==> config.mk <==
export PLATFORM = ihp-sg13g2
export DESIGN_NAME = s1s2_iter_ctrl
export DESIGN_NICKNAME = d
export VERILOG_FILES = /design/src/rtl/s1s2_iter_ctrl_pkg.sv /design/src/rtl/s1s2_iter_ctrl_wdog.sv /design/src/rtl/s1s2_iter_ctrl.sv
export SDC_FILE = /design/constraint.sdc
export NUM_CORES = 1
export LEC_CHECK = 0
export ABC_CLOCK_PERIOD_IN_PS = 2700
export BUFFER_PORTS_ARGS = -buffer_cell sg13g2_buf_2
export CORE_ASPECT_RATIO = 2
export CORE_MARGIN = 24
export CORE_UTILIZATION = 29
export CTS_CLUSTER_DIAMETER = 150
export CTS_CLUSTER_SIZE = 4
export DETAILED_ROUTE_END_ITERATION = 6
export GPL_ROUTABILITY_DRIVEN = 0
export PLACE_DENSITY = 0.56
export SYNTH_ARGS = -nofsm -noshare
export SYNTH_HDL_FRONTEND = slang
export SYNTH_SLANG_ARGS = --single-unit
export TNS_END_PERCENT = 50
==> constraint.sdc <==
create_clock -name clk -period 2.7 [get_ports clk]
set_input_delay 0 -clock clk [delete_from_list [all_inputs] [get_ports clk]]
set_output_delay 0 -clock clk [all_outputs]
set_load 0.005 [all_outputs]
==> src/rtl/s1s2_iter_ctrl_pkg.sv <==
// Shared helpers for the S1S2 iteration controller: index width and output bundle.
package s1s2_iter_ctrl_pkg;

    // Width of a pass index for n passes, never narrower than one bit.
    function automatic int clog2w(input int n);
        int w;
        w = 1;
        for (int i = 1; i < 31; i++) begin
            if ((1 << i) < n) begin
                w = i + 1;
            end
        end
        return w;
    endfunction

    typedef struct packed {
        logic busy;
        logic finish;
        logic error;
        logic gen_start;
        logic cons_start;
        logic mem_owner;
    } ctrl_out_t;

endpackage

==> src/rtl/s1s2_iter_ctrl_wdog.sv <==
// Watchdog counter: cleared before each wait phase, counts while enabled, saturates at all-ones.
module wdog_cnt #(
    parameter int TMO_W = 16
) (
    input  logic clk,
    input  logic rst_b,
    input  logic clear,
    input  logic enable,
    output logic expired
);

    logic [TMO_W-1:0] cnt;

    assign expired = &cnt;

    always_ff @(posedge clk or negedge rst_b) begin
        if (!rst_b) begin
            cnt <= '0;
        end else if (clear) begin
            cnt <= '0;
        end else if (enable && !expired) begin
            cnt <= cnt + TMO_W'(1);
        end
    end

endmodule

==> src/rtl/s1s2_iter_ctrl.sv <==
// Sequences iter generator/consumer passes over the shared S1S2 memory, with a
// per-phase watchdog. All outputs come straight from flops.
module s1s2_iter_ctrl
    import s1s2_iter_ctrl_pkg::*;
#(
    parameter int iter  = 5,
    parameter int TMO_W = 16
) (
    input  logic                      clk,
    input  logic                      rst_b,
    input  logic                      start,
    input  logic                      abort,
    output logic                      busy,
    output logic                      finish,
    output logic                      error,
    output logic                      gen_start,
    output logic [clog2w(iter)-1:0]   gen_iterate,
    input  logic                      gen_finish,
    output logic                      cons_start,
    output logic [clog2w(iter)-1:0]   cons_stage,
    input  logic                      cons_done,
    output logic                      mem_owner
);

    localparam int KW = clog2w(iter);
    localparam logic [KW-1:0] K_LAST = KW'(iter - 1);

    typedef enum logic [2:0] {
        IDLE, GEN_KICK, GEN_WAIT, CONS_KICK, CONS_WAIT, DONE, ERR
    } state_t;

    state_t          state, state_nxt;
    logic [KW-1:0]   k, k_nxt;
    ctrl_out_t       out_q, out_nxt;
    logic            wd_clear, wd_en, wd_expired;

    // Both wait states are always entered from a kick state, so clearing there
    // presents a zero count on the first wait cycle.
    assign wd_clear = (state == GEN_KICK) || (state == CONS_KICK);
    assign wd_en    = (state == GEN_WAIT) || (state == CONS_WAIT);

    wdog_cnt #(.TMO_W(TMO_W)) u_wdog (
        .clk     (clk),
        .rst_b   (rst_b),
        .clear   (wd_clear),
        .enable  (wd_en),
        .expired (wd_expired)
    );

    always_comb begin
        state_nxt = state;
        k_nxt     = k;
        case (state)
            IDLE: begin
                if (start) begin
                    state_nxt = GEN_KICK;
                    k_nxt     = '0;
                end
            end
            GEN_KICK:  state_nxt = abort ? IDLE : GEN_WAIT;
            GEN_WAIT: begin
                if (abort)           state_nxt = IDLE;
                else if (gen_finish) state_nxt = CONS_KICK;
                else if (wd_expired) state_nxt = ERR;
            end
            CONS_KICK: state_nxt = abort ? IDLE : CONS_WAIT;
            CONS_WAIT: begin
                if (abort) begin
                    state_nxt = IDLE;
                end else if (cons_done) begin
                    if (k == K_LAST) begin
                        state_nxt = DONE;
                    end else begin
                        state_nxt = GEN_KICK;
                        k_nxt     = k + KW'(1);
                    end
                end else if (wd_expired) begin
                    state_nxt = ERR;
                end
            end
            DONE:    state_nxt = IDLE;
            ERR:     state_nxt = abort ? IDLE : ERR;
            default: state_nxt = IDLE;
        endcase
    end

    // Outputs are decoded from the next state and registered, so they line up
    // with the state they describe without any input-to-output path.
    always_comb begin
        out_nxt = '0;
        case (state_nxt)
            GEN_KICK: begin
                out_nxt.busy      = 1'b1;
                out_nxt.gen_start = 1'b1;
            end
            GEN_WAIT:  out_nxt.busy = 1'b1;
            CONS_KICK: begin
                out_nxt.busy       = 1'b1;
                out_nxt.cons_start = 1'b1;
                out_nxt.mem_owner  = 1'b1;
            end
            CONS_WAIT: begin
                out_nxt.busy      = 1'b1;
                out_nxt.mem_owner = 1'b1;
            end
            DONE: begin
                out_nxt.busy   = 1'b1;
                out_nxt.finish = 1'b1;
            end
            ERR: begin
                out_nxt.busy  = 1'b1;
                out_nxt.error = 1'b1;
            end
            default: ;
        endcase
    end

    always_ff @(posedge clk or negedge rst_b) begin
        if (!rst_b) begin
            state <= IDLE;
            k     <= '0;
            out_q <= '0;
        end else begin
            state <= state_nxt;
            k     <= k_nxt;
            out_q <= out_nxt;
        end
    end

    assign busy        = out_q.busy;
    assign finish      = out_q.finish;
    assign error       = out_q.error;
    assign gen_start   = out_q.gen_start;
    assign cons_start  = out_q.cons_start;
    assign mem_owner   = out_q.mem_owner;
    assign gen_iterate = k;
    assign cons_stage  = k;

endmodule

==> ihp-sg13g2_excerpts/config.mk <==
# From ihp-sg13g2/config.mk (excerpt)
# A value set with ?= is a default, which the design's own settings replace.
export DONT_USE_CELLS += \
sg13g2_lgcp_1 \
sg13g2_sighold \
sg13g2_slgcp_1 \
sg13g2_dfrbp_2
export CORE_MARGIN ?= 17.5
export PLACE_DENSITY ?= 0.65
export MIN_ROUTING_LAYER    ?= Metal2
export MAX_ROUTING_LAYER    ?= Metal5
==> ihp-sg13g2_excerpts/tech.lef <==
# From ihp-sg13g2/lef/sg13g2_tech.lef (excerpt)
LAYER Metal2
  TYPE ROUTING ;
  DIRECTION VERTICAL ;
  PITCH 0.48 ;
  WIDTH 0.20 ;
END Metal2
LAYER Metal3
  TYPE ROUTING ;
  DIRECTION HORIZONTAL ;
  PITCH 0.42 ;
  WIDTH 0.20 ;
END Metal3
LAYER Metal4
  TYPE ROUTING ;
  DIRECTION VERTICAL ;
  PITCH 0.48 ;
  WIDTH 0.20 ;
END Metal4
LAYER Metal5
  TYPE ROUTING ;
  DIRECTION HORIZONTAL ;
  PITCH 0.42 ;
  WIDTH 0.20 ;
END Metal5
# From ihp-sg13g2/lef/sg13g2_stdcell.lef (excerpt)
SITE CoreSite
  CLASS CORE ;
  SIZE 0.48 BY 3.78 ;
END CoreSite
==> ihp-sg13g2_excerpts/setRC.tcl <==
# From ihp-sg13g2/setRC.tcl (excerpt)
# Resistance in kohm and capacitance in pF, per um of wire. Final timing uses extracted values instead.
set_layer_rc -layer Metal2 -resistance 2.53519E-03 -capacitance 1.69121E-04
set_layer_rc -layer Metal3 -resistance 1.54329E-03 -capacitance 1.82832E-04
set_layer_rc -layer Metal4 -resistance 6.31424E-04 -capacitance 1.66454E-04
set_layer_rc -layer Metal5 -resistance 6.84051E-04 -capacitance 8.57431E-05
set_wire_rc -signal -resistance 2.07259E-03 -capacitance 1.73072E-04
set_wire_rc -clock -resistance 2.48603E-03 -capacitance 1.44812E-04
==> ihp-sg13g2_excerpts/cells.lib <==
/* Excerpt of the cell library that the flow read, with its values unchanged. It holds, for a
   selection of cell families, the type with the most total area after synthesis of the first run.
   Some cells of the worst setup path after layout of the first run are included. Delay tables are
   given for some arcs of that path. Everything else is left out. */
/* ihp-sg13g2/lib/sg13g2_stdcell_typ_1p20V_25C.lib */
library (sg13g2_stdcell_typ_1p20V_25C) {
  delay_model : table_lookup;
  capacitive_load_unit (1,pf);
  leakage_power_unit : "1pW";
  time_unit : "1ns";
  voltage_unit : "1V";
  nom_temperature : 25;
  nom_voltage : 1.2;
  operating_conditions (sg13g2_stdcell_typ_1p20V_25C) {
    process : 1;
    temperature : 25;
    voltage : 1.2;
  }
  lu_table_template (TIMING_DELAY_7x7ds1) {
    variable_1 : input_net_transition;
    variable_2 : total_output_net_capacitance;
  }
  cell (sg13g2_and4_1) {
    area : 14.5152;
    pin (X) {
      direction : "output";
      function : "(A*B*C*D)";
      timing () {
        related_pin : "D";
        timing_sense : positive_unate;
        timing_type : combinational;
        cell_rise (TIMING_DELAY_7x7ds1) {
          index_1 ("0.0186, 0.0966, 0.174, 0.3294, 0.6408, 1.263, 2.5074");
          index_2 ("0.001, 0.0234, 0.039, 0.0648, 0.108, 0.18, 0.3");
          values ( \
            "0.139669, 0.222515, 0.268042, 0.340424, 0.460277, 0.659686, 0.992166", \
            "0.167619, 0.250848, 0.296248, 0.368772, 0.488779, 0.688332, 1.02136", \
            "0.188147, 0.272422, 0.317811, 0.390374, 0.51056, 0.710065, 1.04319", \
            "0.219707, 0.306693, 0.352879, 0.425586, 0.545731, 0.74549, 1.07782", \
            "0.266848, 0.358678, 0.406037, 0.478739, 0.599117, 0.799065, 1.13135", \
            "0.328531, 0.433812, 0.482444, 0.556144, 0.67682, 0.876498, 1.209", \
            "0.406744, 0.535035, 0.590055, 0.667628, 0.790693, 0.991839, 1.32368" \
          );
        }
      }
    }
    pin (A) {
      direction : "input";
      capacitance : 0.00236977;
    }
    pin (B) {
      direction : "input";
      capacitance : 0.00249579;
    }
    pin (C) {
      direction : "input";
      capacitance : 0.00249119;
    }
    pin (D) {
      direction : "input";
      capacitance : 0.00249915;
    }
  }
  cell (sg13g2_buf_1) {
    area : 7.2576;
    pin (X) {
      direction : "output";
      function : "A";
      timing () {
        related_pin : "A";
        timing_sense : positive_unate;
        timing_type : combinational;
        cell_rise (TIMING_DELAY_7x7ds1) {
          index_1 ("0.0186, 0.0966, 0.174, 0.3294, 0.6408, 1.263, 2.5074");
          index_2 ("0.001, 0.0234, 0.039, 0.0648, 0.108, 0.18, 0.3");
          values ( \
            "0.0497009, 0.115315, 0.158891, 0.230819, 0.350969, 0.551218, 0.884669", \
            "0.0829743, 0.149228, 0.192875, 0.26469, 0.385024, 0.585176, 0.91895", \
            "0.103788, 0.170779, 0.214343, 0.286279, 0.406452, 0.606907, 0.940268", \
            "0.132908, 0.202704, 0.246186, 0.317797, 0.437829, 0.63809, 0.971759", \
            "0.172056, 0.249008, 0.292117, 0.363637, 0.483223, 0.683356, 1.01661", \
            "0.224761, 0.315172, 0.358203, 0.429152, 0.5489, 0.747993, 1.08054", \
            "0.295565, 0.406667, 0.45348, 0.525325, 0.64542, 0.845755, 1.1786" \
          );
        }
      }
    }
    pin (A) {
      direction : "input";
      capacitance : 0.00226339;
    }
  }
  cell (sg13g2_dfrbpq_1) {
    area : 48.9888;
    cell_leakage_power : 510.516;
    pin (Q) {
      direction : "output";
      function : "IQ";
    }
    pin (CLK) {
      direction : "input";
      capacitance : 0.00276968;
    }
    pin (D) {
      direction : "input";
      capacitance : 0.00141962;
    }
    pin (RESET_B) {
      direction : "input";
      capacitance : 0.00508666;
    }
    ff (IQ,IQN) {
      clear : "RESET_B'";
      clocked_on : "CLK";
      next_state : "D";
    }
  }
  cell (sg13g2_nand2_1) {
    area : 7.2576;
    cell_leakage_power : 81.2456;
    pin (Y) {
      direction : "output";
      function : "!(A*B)";
    }
    pin (A) {
      direction : "input";
      capacitance : 0.00288593;
    }
    pin (B) {
      direction : "input";
      capacitance : 0.00297812;
    }
  }
  cell (sg13g2_nor2_1) {
    area : 7.2576;
    cell_leakage_power : 82.9235;
    pin (Y) {
      direction : "output";
      function : "!(A+B)";
    }
    pin (A) {
      direction : "input";
      capacitance : 0.00304068;
    }
    pin (B) {
      direction : "input";
      capacitance : 0.00291906;
    }
  }
  cell (sg13g2_nor4_2) {
    area : 21.7728;
    pin (Y) {
      direction : "output";
      function : "!(A+B+C+D)";
      timing () {
        related_pin : "B";
        timing_sense : negative_unate;
        timing_type : combinational;
        cell_rise (TIMING_DELAY_7x7ds1) {
          index_1 ("0.0186, 0.0966, 0.174, 0.3294, 0.6408, 1.263, 2.5074");
          index_2 ("0.001, 0.0468, 0.078, 0.1296, 0.216, 0.36, 0.6");
          values ( \
            "0.106402, 0.381209, 0.565723, 0.870422, 1.38039, 2.23012, 3.64633", \
            "0.131772, 0.407908, 0.592791, 0.898184, 1.40872, 2.25888, 3.6756", \
            "0.148284, 0.429142, 0.614416, 0.91995, 1.43094, 2.28123, 3.69725", \
            "0.171035, 0.469407, 0.655678, 0.961455, 1.47611, 2.32276, 3.73989", \
            "0.198486, 0.541047, 0.735455, 1.04524, 1.55715, 2.40812, 3.82583", \
            "0.229612, 0.652975, 0.869757, 1.19948, 1.724, 2.5772, 3.99471", \
            "0.283305, 0.82364, 1.08197, 1.45514, 2.02385, 2.90841, 4.33699" \
          );
        }
      }
    }
    pin (A) {
      direction : "input";
      capacitance : 0.00575888;
    }
    pin (B) {
      direction : "input";
      capacitance : 0.00571716;
    }
    pin (C) {
      direction : "input";
      capacitance : 0.00567206;
    }
    pin (D) {
      direction : "input";
      capacitance : 0.00553397;
    }
  }
  cell (sg13g2_o21ai_1) {
    area : 9.072;
    cell_leakage_power : 126.64;
    pin (Y) {
      direction : "output";
      function : "!((A1+A2)*B1)";
    }
    pin (A1) {
      direction : "input";
      capacitance : 0.00337155;
    }
    pin (A2) {
      direction : "input";
      capacitance : 0.0033406;
    }
    pin (B1) {
      direction : "input";
      capacitance : 0.00320963;
    }
  }
}
# The excerpt's cells in the synthesized netlist of the first run
[synth_cell_usage]
columns = ["cell_type", "n", "area_um2"]
rows = [
  ["dfrbpq_1", 28, 1371.7],
  ["nor2_1", 16, 116.1],
  ["o21ai_1", 11, 99.8],
  ["nand2_1", 12, 87.1],
  ["buf_1", 7, 50.8],
  ["and4_1", 3, 43.5],
  ["nor4_2", 1, 21.8],
  ["types not in the excerpt (24)", 84, 883.6],
  ["all cells", 162, 2674.4],
]

# Worst setup path after layout of the first run, arc by arc
# Loads are pin plus wire capacitance. Wire resistance can move a delay away from a plain table lookup.
[layout_launch]
path_kind = "register -> register"
launch_clk_at_ns = 0.1906
[layout_path_arcs]
columns = ["cell_type", "arc", "edges", "input_wire_delay_ns", "input_transition_ns", "fanout", "output_load_pF", "arc_delay_ns", "t_out_ns"]
rows = [
  ["dfrbpq_1", "CLK to Q", "rise to rise", 0.0000, 0.0476, 5, 0.0253, 0.2409, 0.4316],
  ["nand3_1", "B to Y", "rise to fall", 0.0004, 0.1087, 6, 0.0311, 0.2740, 0.7059],
  ["nor4_2", "B to Y", "fall to rise", 0.0007, 0.2719, 5, 0.0183, 0.2729, 0.9796],
  ["buf_1", "A to X", "rise to rise", 0.0002, 0.2194, 5, 0.0195, 0.1683, 1.1480],
  ["and4_2", "D to X", "rise to rise", 0.0001, 0.0895, 4, 0.0186, 0.2320, 1.3801],
  ["and4_1", "D to X", "rise to rise", 0.0002, 0.0702, 1, 0.0035, 0.1676, 1.5479],
  ["nor3_1", "C to Y", "rise to fall", 0.0000, 0.0410, 1, 0.0022, 0.0337, 1.5817],
]
[layout_capture]
arrival_ns = 1.5817
t_required_ns = 2.7839
setup_slack_ns = 1.2022

==> results of run 1 <==
-- power by group --
| part | internal (uW) | total [uW] | switching, uW |
|---|---|---|---|
| Clock | 68.6 | 155 | 85.6 |
| Sequential | 601 | 616 | 15.5 |
| Combinational | 50.9 | 120 | 69.0 |
-- worst paths after layout --
| check | from | cells after the start | to |
|---|---|---|---|
| worst min register to register | u_wdog.cnt[15] | 2 | u_wdog.cnt[15] |
| worst max register to register | u_wdog.cnt[0] | 6 | u_wdog.cnt[14] |
| worst max-delay path | u_wdog.cnt[0] | 6 | u_wdog.cnt[14] |
| max in group asynchronous | rst_b | 3 | cons_stage[0] |
| min in group clk | start | 4 | gen_start |
| worst min-delay path | rst_b | 1 | u_wdog.cnt[7] |
-- cell type report --
cell class                      instances  share of cell area, %
Clock buffer                            5                   2.48
Inverter                                4                  0.743
Multi-Input combinational cell        121                   41.4
Sequential cell                        28                   46.8
Timing Repair Buffer                   28                   8.61
-- metrics by stage --
| stage | std cells | utilization, % | area [um^2] | hold WS (ns) | worst slack, ns |
|---|---|---|---|---|---|
| floorplan | 162 | - | 2670 | 0.0559 | 1.41 |
| global placement | 179 | 31.6 | 2830 | 0.167 | 1.27 |
| detailed placement | 179 | 31.6 | 2830 | 0.169 | 1.22 |
| CTS | 185 | 32.5 | 2910 | 0.000152 | 1.22 |
| global route | 186 | 32.7 | 2930 | 0.0296 | 1.09 |
| finish | 186 | 32.7 | 2930 | 0.0420 | 1.20 |
-- cell usage after synthesis --
library cell	instances	area share (%)
or3_2	1	0.54
nor4_2	1	0.81
nor2b_1	6	2.0
and2_1	8	2.7
or2_2	1	0.41
o21ai_1	11	3.7
dfrbpq_1	28	51
a22oi_1	1	0.41
a21o_1	2	0.95
or2_1	4	1.4
and3_1	4	1.9
a21oi_1	7	2.4
mux2_1	2	1.4
nor4_1	2	0.81
a221oi_1	1	0.54
and4_1	3	1.6
nand2b_1	9	3.1
xnor2_1	3	1.6
nand2b_2	1	0.54
buf_1	7	1.9
or4_1	1	0.54
xor2_1	5	2.7
nor3_1	3	1.0
nand4_1	5	2.0
nand3b_1	2	0.95
buf_2	2	0.68
and4_2	1	0.61
inv_1	4	0.81
nand2_1	12	3.3
nand3_1	9	3.1
nor2_1	16	4.3
-- cells in the final DEF (no fill, tap or decap), types with 3 or more instances in the layout --
cell type / instances
dfrbpq_1: 28
buf_2: 17
nor2_1: 16
nand2_1: 12
o21ai_1: 11
nand3_1: 9
nand2b_1: 9
buf_1: 9
and2_1: 8
a21oi_1: 7
nor2b_1: 6
nand4_1: 5
xor2_1: 5
buf_4: 5
and3_1: 4
inv_1: 4
or2_1: 4
and4_1: 3
xnor2_1: 3
nor3_1: 3
-- metal layers --
layer / part of all wire, % / wire, um / vias up
Metal5: 0 / 0 / -
Metal2: 63 / 3140 / 522
Metal1: - / - / 626
Metal3: 33 / 1670 / 30
Metal4: 3.9 / 197 / 0
-- worst max-delay path: stages (launching register included) --
cell and delay (ns):
dfrbpq_1 0.24, nand3_1 0.27, nor4_2 0.27, buf_1 0.17, and4_2 0.23, and4_1 0.17
nor3_1 0.03
-- kinds of logic after synthesis --
family	Yosys count	share of synthesized area, %
flip-flops	28	51.3
AO/OA/AOI/OAI	22	8.00
XOR/XNOR	8	4.34
buffers and inverters	13	3.39
AND/OR/NAND/NOR	89	31.6
multiplexers	2	1.36
==> impl_metrics.tcl, run 1 <==
set metrics [dict create \
    ys_ff_latch 28 \
    grt_pass1_wl_um 7910 \
    num_rows 35 \
    critPathLaunchType "flop" \
    grt_max_degree 9 \
    nets 194 \
    wl_per_cell_um 27.0 \
    vias 1178 \
    ys.warnings.count 1 \
    wl_um 5010 \
    htree_levels 2 \
    fin_crit_sh_pct 55.5 \
    drv_slew 0 \
    cts_hold_buffers 1 \
    critPathArrivalTime_ns 1.58 \
    setup_violations 0 \
    setup_tns_ns 0 \
    finalClockSkew_ns 0.00567 \
    cts_tree "built" \
    p_leak_uw 0.378 \
    metal3_usage_pct 4.05 \
    die_h_um 184 \
    remaining_drc_errors 0 \
    relSlewSlack_pct 87.1 \
    cts.sinks 28 \
    syn_area_um2 2670 \
    fmax_mhz 668 \
    die-area_um2 21300 \
    grtUsageTotal_pct 3.45 \
    drv_fanout 0 \
    largest_reg_flops 16 \
    clkLatencyLatePin_ns 0.20 \
    worst_pin_slew_ns 0.323 \
    rsz0062_at_grt "false" \
    overflow 0 \
    via_per_inst 6.33 \
    syn_inst 162 \
    fillCellCount 631 \
    r2r_setup_slack_ns 1.20 \
    multi_input_area_um2 1210 \
    p_total_uw 891 \
    grt_pass1_vias 1158 \
    ioPinCount 18 \
    regMostFlops "u_wdog.cnt" \
    busiest_layer "Metal2" \
    core_um2 8950 \
    root_buffer "buf_4" \
    max_cap_viol_count 0 \
    grt_use_metal2_pct 10.5 \
    cp-end-kind "flop" \
    period_needed_ns 1.50 \
    ant_nets 0 \
    dr.pass1.iters 4 \
    area_growth_pct 9.57 \
    chipWidth_um 116 \
    hp-class "input pin to async pin" \
    drtIter0Drc 59 \
    outcome "complete, no violations" \
    cts_setup_buffers 0 \
    drive_gt1_share_pct 14.5 \
    cp_max_fo 6 \
    cp.required_ns 2.78 \
    path_class "flop to flop" \
    port-buffer-count 17 \
    initial_utilization_pct 29.9 \
    p_per_area_nw_per_um2 304 \
    syn_area_per_cell_um2 16.5 \
    clockBufferDepth 2 \
    num_antenna_cells 0 \
    seq_area_frac_synth_pct 51.3 \
    cts_buffers 5 \
    vdd_drop_max_v 0.00170 \
    cts_resized 0 \
    clkTransAtPathRegs_ns 0.05 \
    use_metal4_pct 0.111 \
    hold_violations 0 \
    regArea_um2 1370 \
    dp_hpwl_um 4050 \
    grt_antenna_before_repair 0 \
    synth_nets 168 \
    taps 0 \
    yosysUniqueCellTypes 31 \
]
No activity file was read; power rests on OpenSTA's default activity.
==> inputs of run 2 (changes only) <==
ABC_AREA = 1   (was default)
ABC_CLOCK_PERIOD_IN_PS = 1240   (was 2700)
PLACE_DENSITY = 0.58   (was 0.56)
clock period = 1.24 ns   (was 2.7 ns; I/O delays follow)
==> impl_metrics.tcl, run 2 <==
set metrics [dict create \
    outcome "finished with violations" \
    violations "negative setup slack" \
    path_class "flop to flop" \
    wl_metal3_um 1570 \
    use_metal4_pct 0 \
    p_leak_uw 0.336 \
    wl_um 4920 \
    regMostFlops "u_wdog.cnt" \
    drtIter0Drc 84 \
    grt_pass1_vias 1230 \
    relSlewSlack_pct 90.1 \
    grt_antenna_before_repair 0 \
    die-area_um2 20800 \
    core_um2 8510 \
    cp.required_ns 1.31 \
    chipWidth_um 115 \
    final_common_cell "buf_1" \
    clkTransAtPathRegs_ns 0.05 \
    cts.sinks 28 \
    fin_crit_sh_pct 101 \
    hp-class "input pin to async pin" \
    final_cell_mix "buf_1, inv_1, dfrbpq_1, buf_2, nand2_1" \
    max_cap_viol_count 0 \
    syn_area_per_cell_um2 14.4 \
    root_buffer "buf_4" \
    via_per_inst 5.43 \
    synthFlopType "dfrbpq_1" \
    num_antenna_cells 0 \
    vdd_drop_max_v 0.00510 \
    initial_utilization_pct 30.2 \
    synth_nets 185 \
    multi_input_area_um2 1120 \
    final.setup.worst_slack_ns -0.00668 \
    drv_fanout 0 \
    drv_slew 0 \
    cts_buffers 5 \
    remaining_drc_errors 0 \
    cts_tree "built" \
    drive_gt1_share_pct 29.5 \
    synth_top_area_share_pct 53.3 \
    yosysUniqueCellTypes 21 \
    worst_pin_slew_ns 0.248 \
    syn_area_um2 2570 \
    finalClockSkew_ns 0.00702 \
    clkLatencyLatePin_ns 0.19 \
    cp_max_fo 3 \
    grtUsageTotal_pct 3.36 \
    dp_hpwl_um 3890 \
    critPathArrivalTime_ns 1.32 \
    taps 0 \
    ioPinCount 18 \
    setup_violations 1 \
    fillCellCount 588 \
    grt_use_metal2_pct 9.88 \
    metal3_usage_pct 4.13 \
    grt_max_degree 9 \
    regArea_um2 1380 \
    ys.warnings.count 1 \
    rsz0062_at_grt "true" \
    htree_levels 2 \
    seq_area_frac_synth_pct 53.3 \
    critPathSlowestCell "dfrbpq_2" \
    overflow 0 \
    p_per_area_nw_per_um2 674 \
    busiest_layer "Metal2" \
    dp_slack_ns -0.145 \
    fmax_mhz 802 \
    vias 1308 \
    area_growth_pct 25.7 \
    wl_per_cell_um 20.4 \
    netlist_top_cells_area "dfrbpq_1, nand2_1, nor2_1" \
    die_h_um 181 \
    hold_violations 0 \
    cpPeakStageDelay_ns 0.20 \
    critPathLaunchType "flop" \
    whs_ns 0.0472 \
    metal4_length_um 189 \
    grt_pass1_wl_um 7570 \
    nets 249 \
    path_cells "nand3_1 > buf_2 > nor3_2 > nand2_2 > nor2_2 > inv_2 > nor3_2 > nand2_1 > inv_2 > nor2_2 > nor2b_1" \
    largest_reg_flops 16 \
    period_needed_ns 1.25 \
    synth_top_area_cell "dfrbpq_1" \
    syn_inst 179 \
    synthMostInstantiatedCell "nand2_1" \
    ys_ff_latch 28 \
    ant_nets 0 \
    clockBufferDepth 2 \
    dr.pass1.iters 4 \
    wl_metal2_um 3150 \
    num_rows 34 \
    synth_commonest_cells "nand2_1, dfrbpq_1, inv_1, nor2_1" \
    port-buffer-count 17 \
    cp-end-kind "flop" \
]
run 2: cell types whose count changed after synthesis, sizes merged, moves of 4 or more:
cell,delta
nand2,+25
inv,+23
nor2,+12
nand2b,-9
nor3,+8
and2,-7
buf,-6
a21oi,+5
or2,-5
and3,-4
and4,-4
xor2,-4
run 2: layer usage:
layer   vias to the layer above  share of wire, %
Metal1                      714                 -
Metal2                      561                64
Metal3                       33                32
Metal4                        0               3.8
Metal5                        -                 0
run 2: what timing repair did:
item                                    in CTS  in global routing
hold buffers                                 1                  0
pin swaps                                    5                 11
gates resized for setup                     11                 26
endpoints found under the hold margin        1                  0
setup buffers                                1                 11
endpoints found under the setup margin       8                 23
run 2: report_power, final:
part / internal [uW] / total [uW] / switching (uW)
clock: 149 / 329 / 179
sequential: 1340 / 1370 / 32.6
combinational: 205 / 482 / 277
run 2: final cells by class:
cell class / instances / share of cell area, %
flip-flops and latches: 28 / 42.8
multi-input cells: 121 / 34.6
repair buffers: 60 / 15.6
inverters: 27 / 4.76
clock buffers: 5 / 2.24
run 2: worst paths after layout:
check / from / to / slack (ns) / cells after the start
max in group asynchronous: rst_b / u_wdog.cnt[9] / 0.87 / 2
max: u_wdog.cnt[1] / u_wdog.cnt[9] / -0.007 / 11
min: rst_b / state[2] / 0.05 / 1
min in group clk: gen_finish / cons_start / 0.12 / 4
min reg2reg: u_wdog.cnt[10] / u_wdog.cnt[10] / 0.30 / 2
max reg2reg: u_wdog.cnt[1] / u_wdog.cnt[9] / -0.007 / 11
run 2: worst max-delay path, delay by kind of cell (launching register included):
family / cells / cell delay [ns]
simple gates: 8 / 0.72
buf+inv: 3 / 0.20
flops: 1 / 0.20
run 2: cell families after synthesis:
kind of cell	count (synthesis)	synth area share, %
buffers and inverters	30	6.62
xor gates and xnor gates	1	0.564
and+or+nand+nor	96	30.8
AOI/OAI and AO/OA	24	8.74
DFF	28	53.3
run 2: metrics by stage:
| stage | instance area (um^2) | instances | utilization [%] | power, uW | setup TNS [ns] |
|---|---|---|---|---|---|
| finish | 3240 | 241 | 38.0 | 2180 | -0.00668 |
| global route | 3240 | 241 | 38.0 | 2290 | -0.927 |
| CTS | 3070 | 230 | 36.1 | 2130 | -0.0659 |
| detailed placement | 2930 | 223 | 34.5 | 1800 | -0.350 |
| global placement | 2930 | 223 | 34.5 | 1800 | -0.194 |
| floorplan | 2570 | 179 | - | 1620 | 0 |
==> inputs of run 3 (changes only) <==
GPL_ROUTABILITY_DRIVEN = default   (was 0)
SKIP_LAST_GASP = 1   (was default)
==> impl_metrics.tcl, run 3 (synthesis results as in run 2) <==
set metrics [dict create \
    largest_reg_flops 16 \
    hold_violations 0 \
    wl_per_cell_um 20.4 \
    cp.required_ns 1.31 \
    setup_tns_ns -0.00157 \
    busiest_layer "Metal2" \
    htree_levels 2 \
    clockBufferDepth 2 \
    ioPinCount 18 \
    cts_tree "built" \
    grt_pass1_wl_um 7570 \
    crit_family "simple AND/OR/NAND/NOR gates" \
    remaining_drc_errors 0 \
    violations "negative setup slack" \
    cp_max_fo 3 \
    num_antenna_cells 0 \
    die-area_um2 20800 \
    drive_gt1_share_pct 29.5 \
    r2r-end "u_wdog.cnt[9]" \
    worst_pin_slew_ns 0.251 \
    grt_max_degree 9 \
    num_rows 34 \
    core_um2 8510 \
    cpPeakStageDelay_ns 0.20 \
    clkTransAtPathRegs_ns 0.05 \
    placed_cell_area_um2 2930 \
    cts.sinks 28 \
    fin_crit_sh_pct 100 \
    finalClockSkew_ns 0.00643 \
    port-buffer-count 17 \
    vias 1288 \
    overflow 0 \
    cp-end-kind "flop" \
    grt_pass1_vias 1230 \
    drtIter0Drc 102 \
    final.setup.worst_slack_ns -0.00157 \
    initial_utilization_pct 30.2 \
    setup.worst_path.start "u_wdog.cnt[1]" \
    root_buffer "buf_4" \
    p_total_uw 2150 \
    critPathSlowestCell "dfrbpq_2" \
    vdd_drop_max_v 0.00510 \
    drv_fanout 0 \
    dr.pass1.iters 4 \
    clkLatencyLatePin_ns 0.19 \
    fmax_mhz 805 \
    p_leak_uw 0.336 \
    via_per_inst 5.34 \
    cp_num_buf_inv 3 \
    stdcell_area_um2 3230 \
    setup_violations 1 \
    critPathArrivalTime_ns 1.31 \
    die_h_um 181 \
    final_common_cell "buf_1" \
    drv_slew 0 \
    nets 249 \
    r2r-start "u_wdog.cnt[1]" \
    regMostFlops "u_wdog.cnt" \
    dp_slack_ns -0.145 \
    path_class "flop to flop" \
    chipWidth_um 115 \
    max_cap_viol_count 0 \
    grt_antenna_before_repair 0 \
    p_per_area_nw_per_um2 668 \
    outcome "finished with violations" \
    cts_buffers 5 \
    critPathLaunchType "flop" \
    grtUsageTotal_pct 3.36 \
    relSlewSlack_pct 90.0 \
    rsz0062_at_grt "true" \
    reg2regPathDepth 11 \
    grt_use_metal2_pct 9.88 \
    wl_um 4910 \
    final_cell_mix "buf_1, inv_1, buf_2" \
    period_needed_ns 1.24 \
    path_cells "nand3_1 > buf_2 > nor3_2 > nand2_2 > nor2_2 > inv_2 > nor3_2 > nand2_1 > inv_2 > nor2_2 > nor2b_1" \
    r2r_setup_slack_ns -0.002 \
    dp_hpwl_um 3890 \
    ant_nets 0 \
    area_growth_pct 25.3 \
    gp_congestion 0.477 \
    metal3_usage_pct 4.13 \
    taps 0 \
    use_metal4_pct 0 \
    hp-class "input pin to async pin" \
]
==> run 3: cell count changes in the layout (fill, tap and decap cells not counted) <==
cell     previous run  this run
buf_8               1         0
buf_2              21        22
nor3_1              8         7
nand2_1            20        21
nor3_2              3         4
nand2_2            17        16
==> run 3: final cells by class <==
cell class                      count  area [um^2]
Sequential cell                    28         1380
Inverter                           27          154
Timing Repair Buffer               60          492
Clock buffer                        5         72.6
Multi-Input combinational cell    121         1120
Fill cell                         588         5290
==> run 3: layer usage <==
metal   vias to the layer above  wire (um)
Metal3                       15       1630
Metal2                      560       3200
Metal1                      713          -
Metal4                        0         83
Metal5                        -          0
==> run 3: worst max-delay path by stage <==
stage	to	slack [ns]	cells after the start
floorplan	u_wdog.cnt[13]	0.03	8
global placement	u_wdog.cnt[9]	-0.11	11
detailed placement	u_wdog.cnt[9]	-0.14	11
CTS	cons_stage[2]	-0.01	13
global route	u_wdog.cnt[9]	-0.10	11
finish	u_wdog.cnt[9]	-0.002	11
==> run 3: stage by stage <==
step | hold WS, ns | util [%] | instances
after floorplan | 0.0704 | - | 179
after global placement | 0.186 | 34.5 | 223
after detailed placement | 0.185 | 34.5 | 223
after CTS | 0.0449 | 36.1 | 230
after global routing | 0.0439 | 37.9 | 241
final | 0.0444 | 37.9 | 241
==> run 3: timing repair <==
item | 4_1_cts | 5_1_grt
pin swaps | 4 | 11
resized for setup | 11 | 25
endpoints found under the setup margin | 8 | 23
setup buffers | 1 | 11
hold buffers | 1 | 0
hold endpoints to repair | 1 | 0
==> run 3: power breakdown <==
part | switching (uW) | internal [uW] | total (uW)
combinational | 274 | 181 | 455
sequential | 34.2 | 1340 | 1370
clock | 179 | 149 | 328
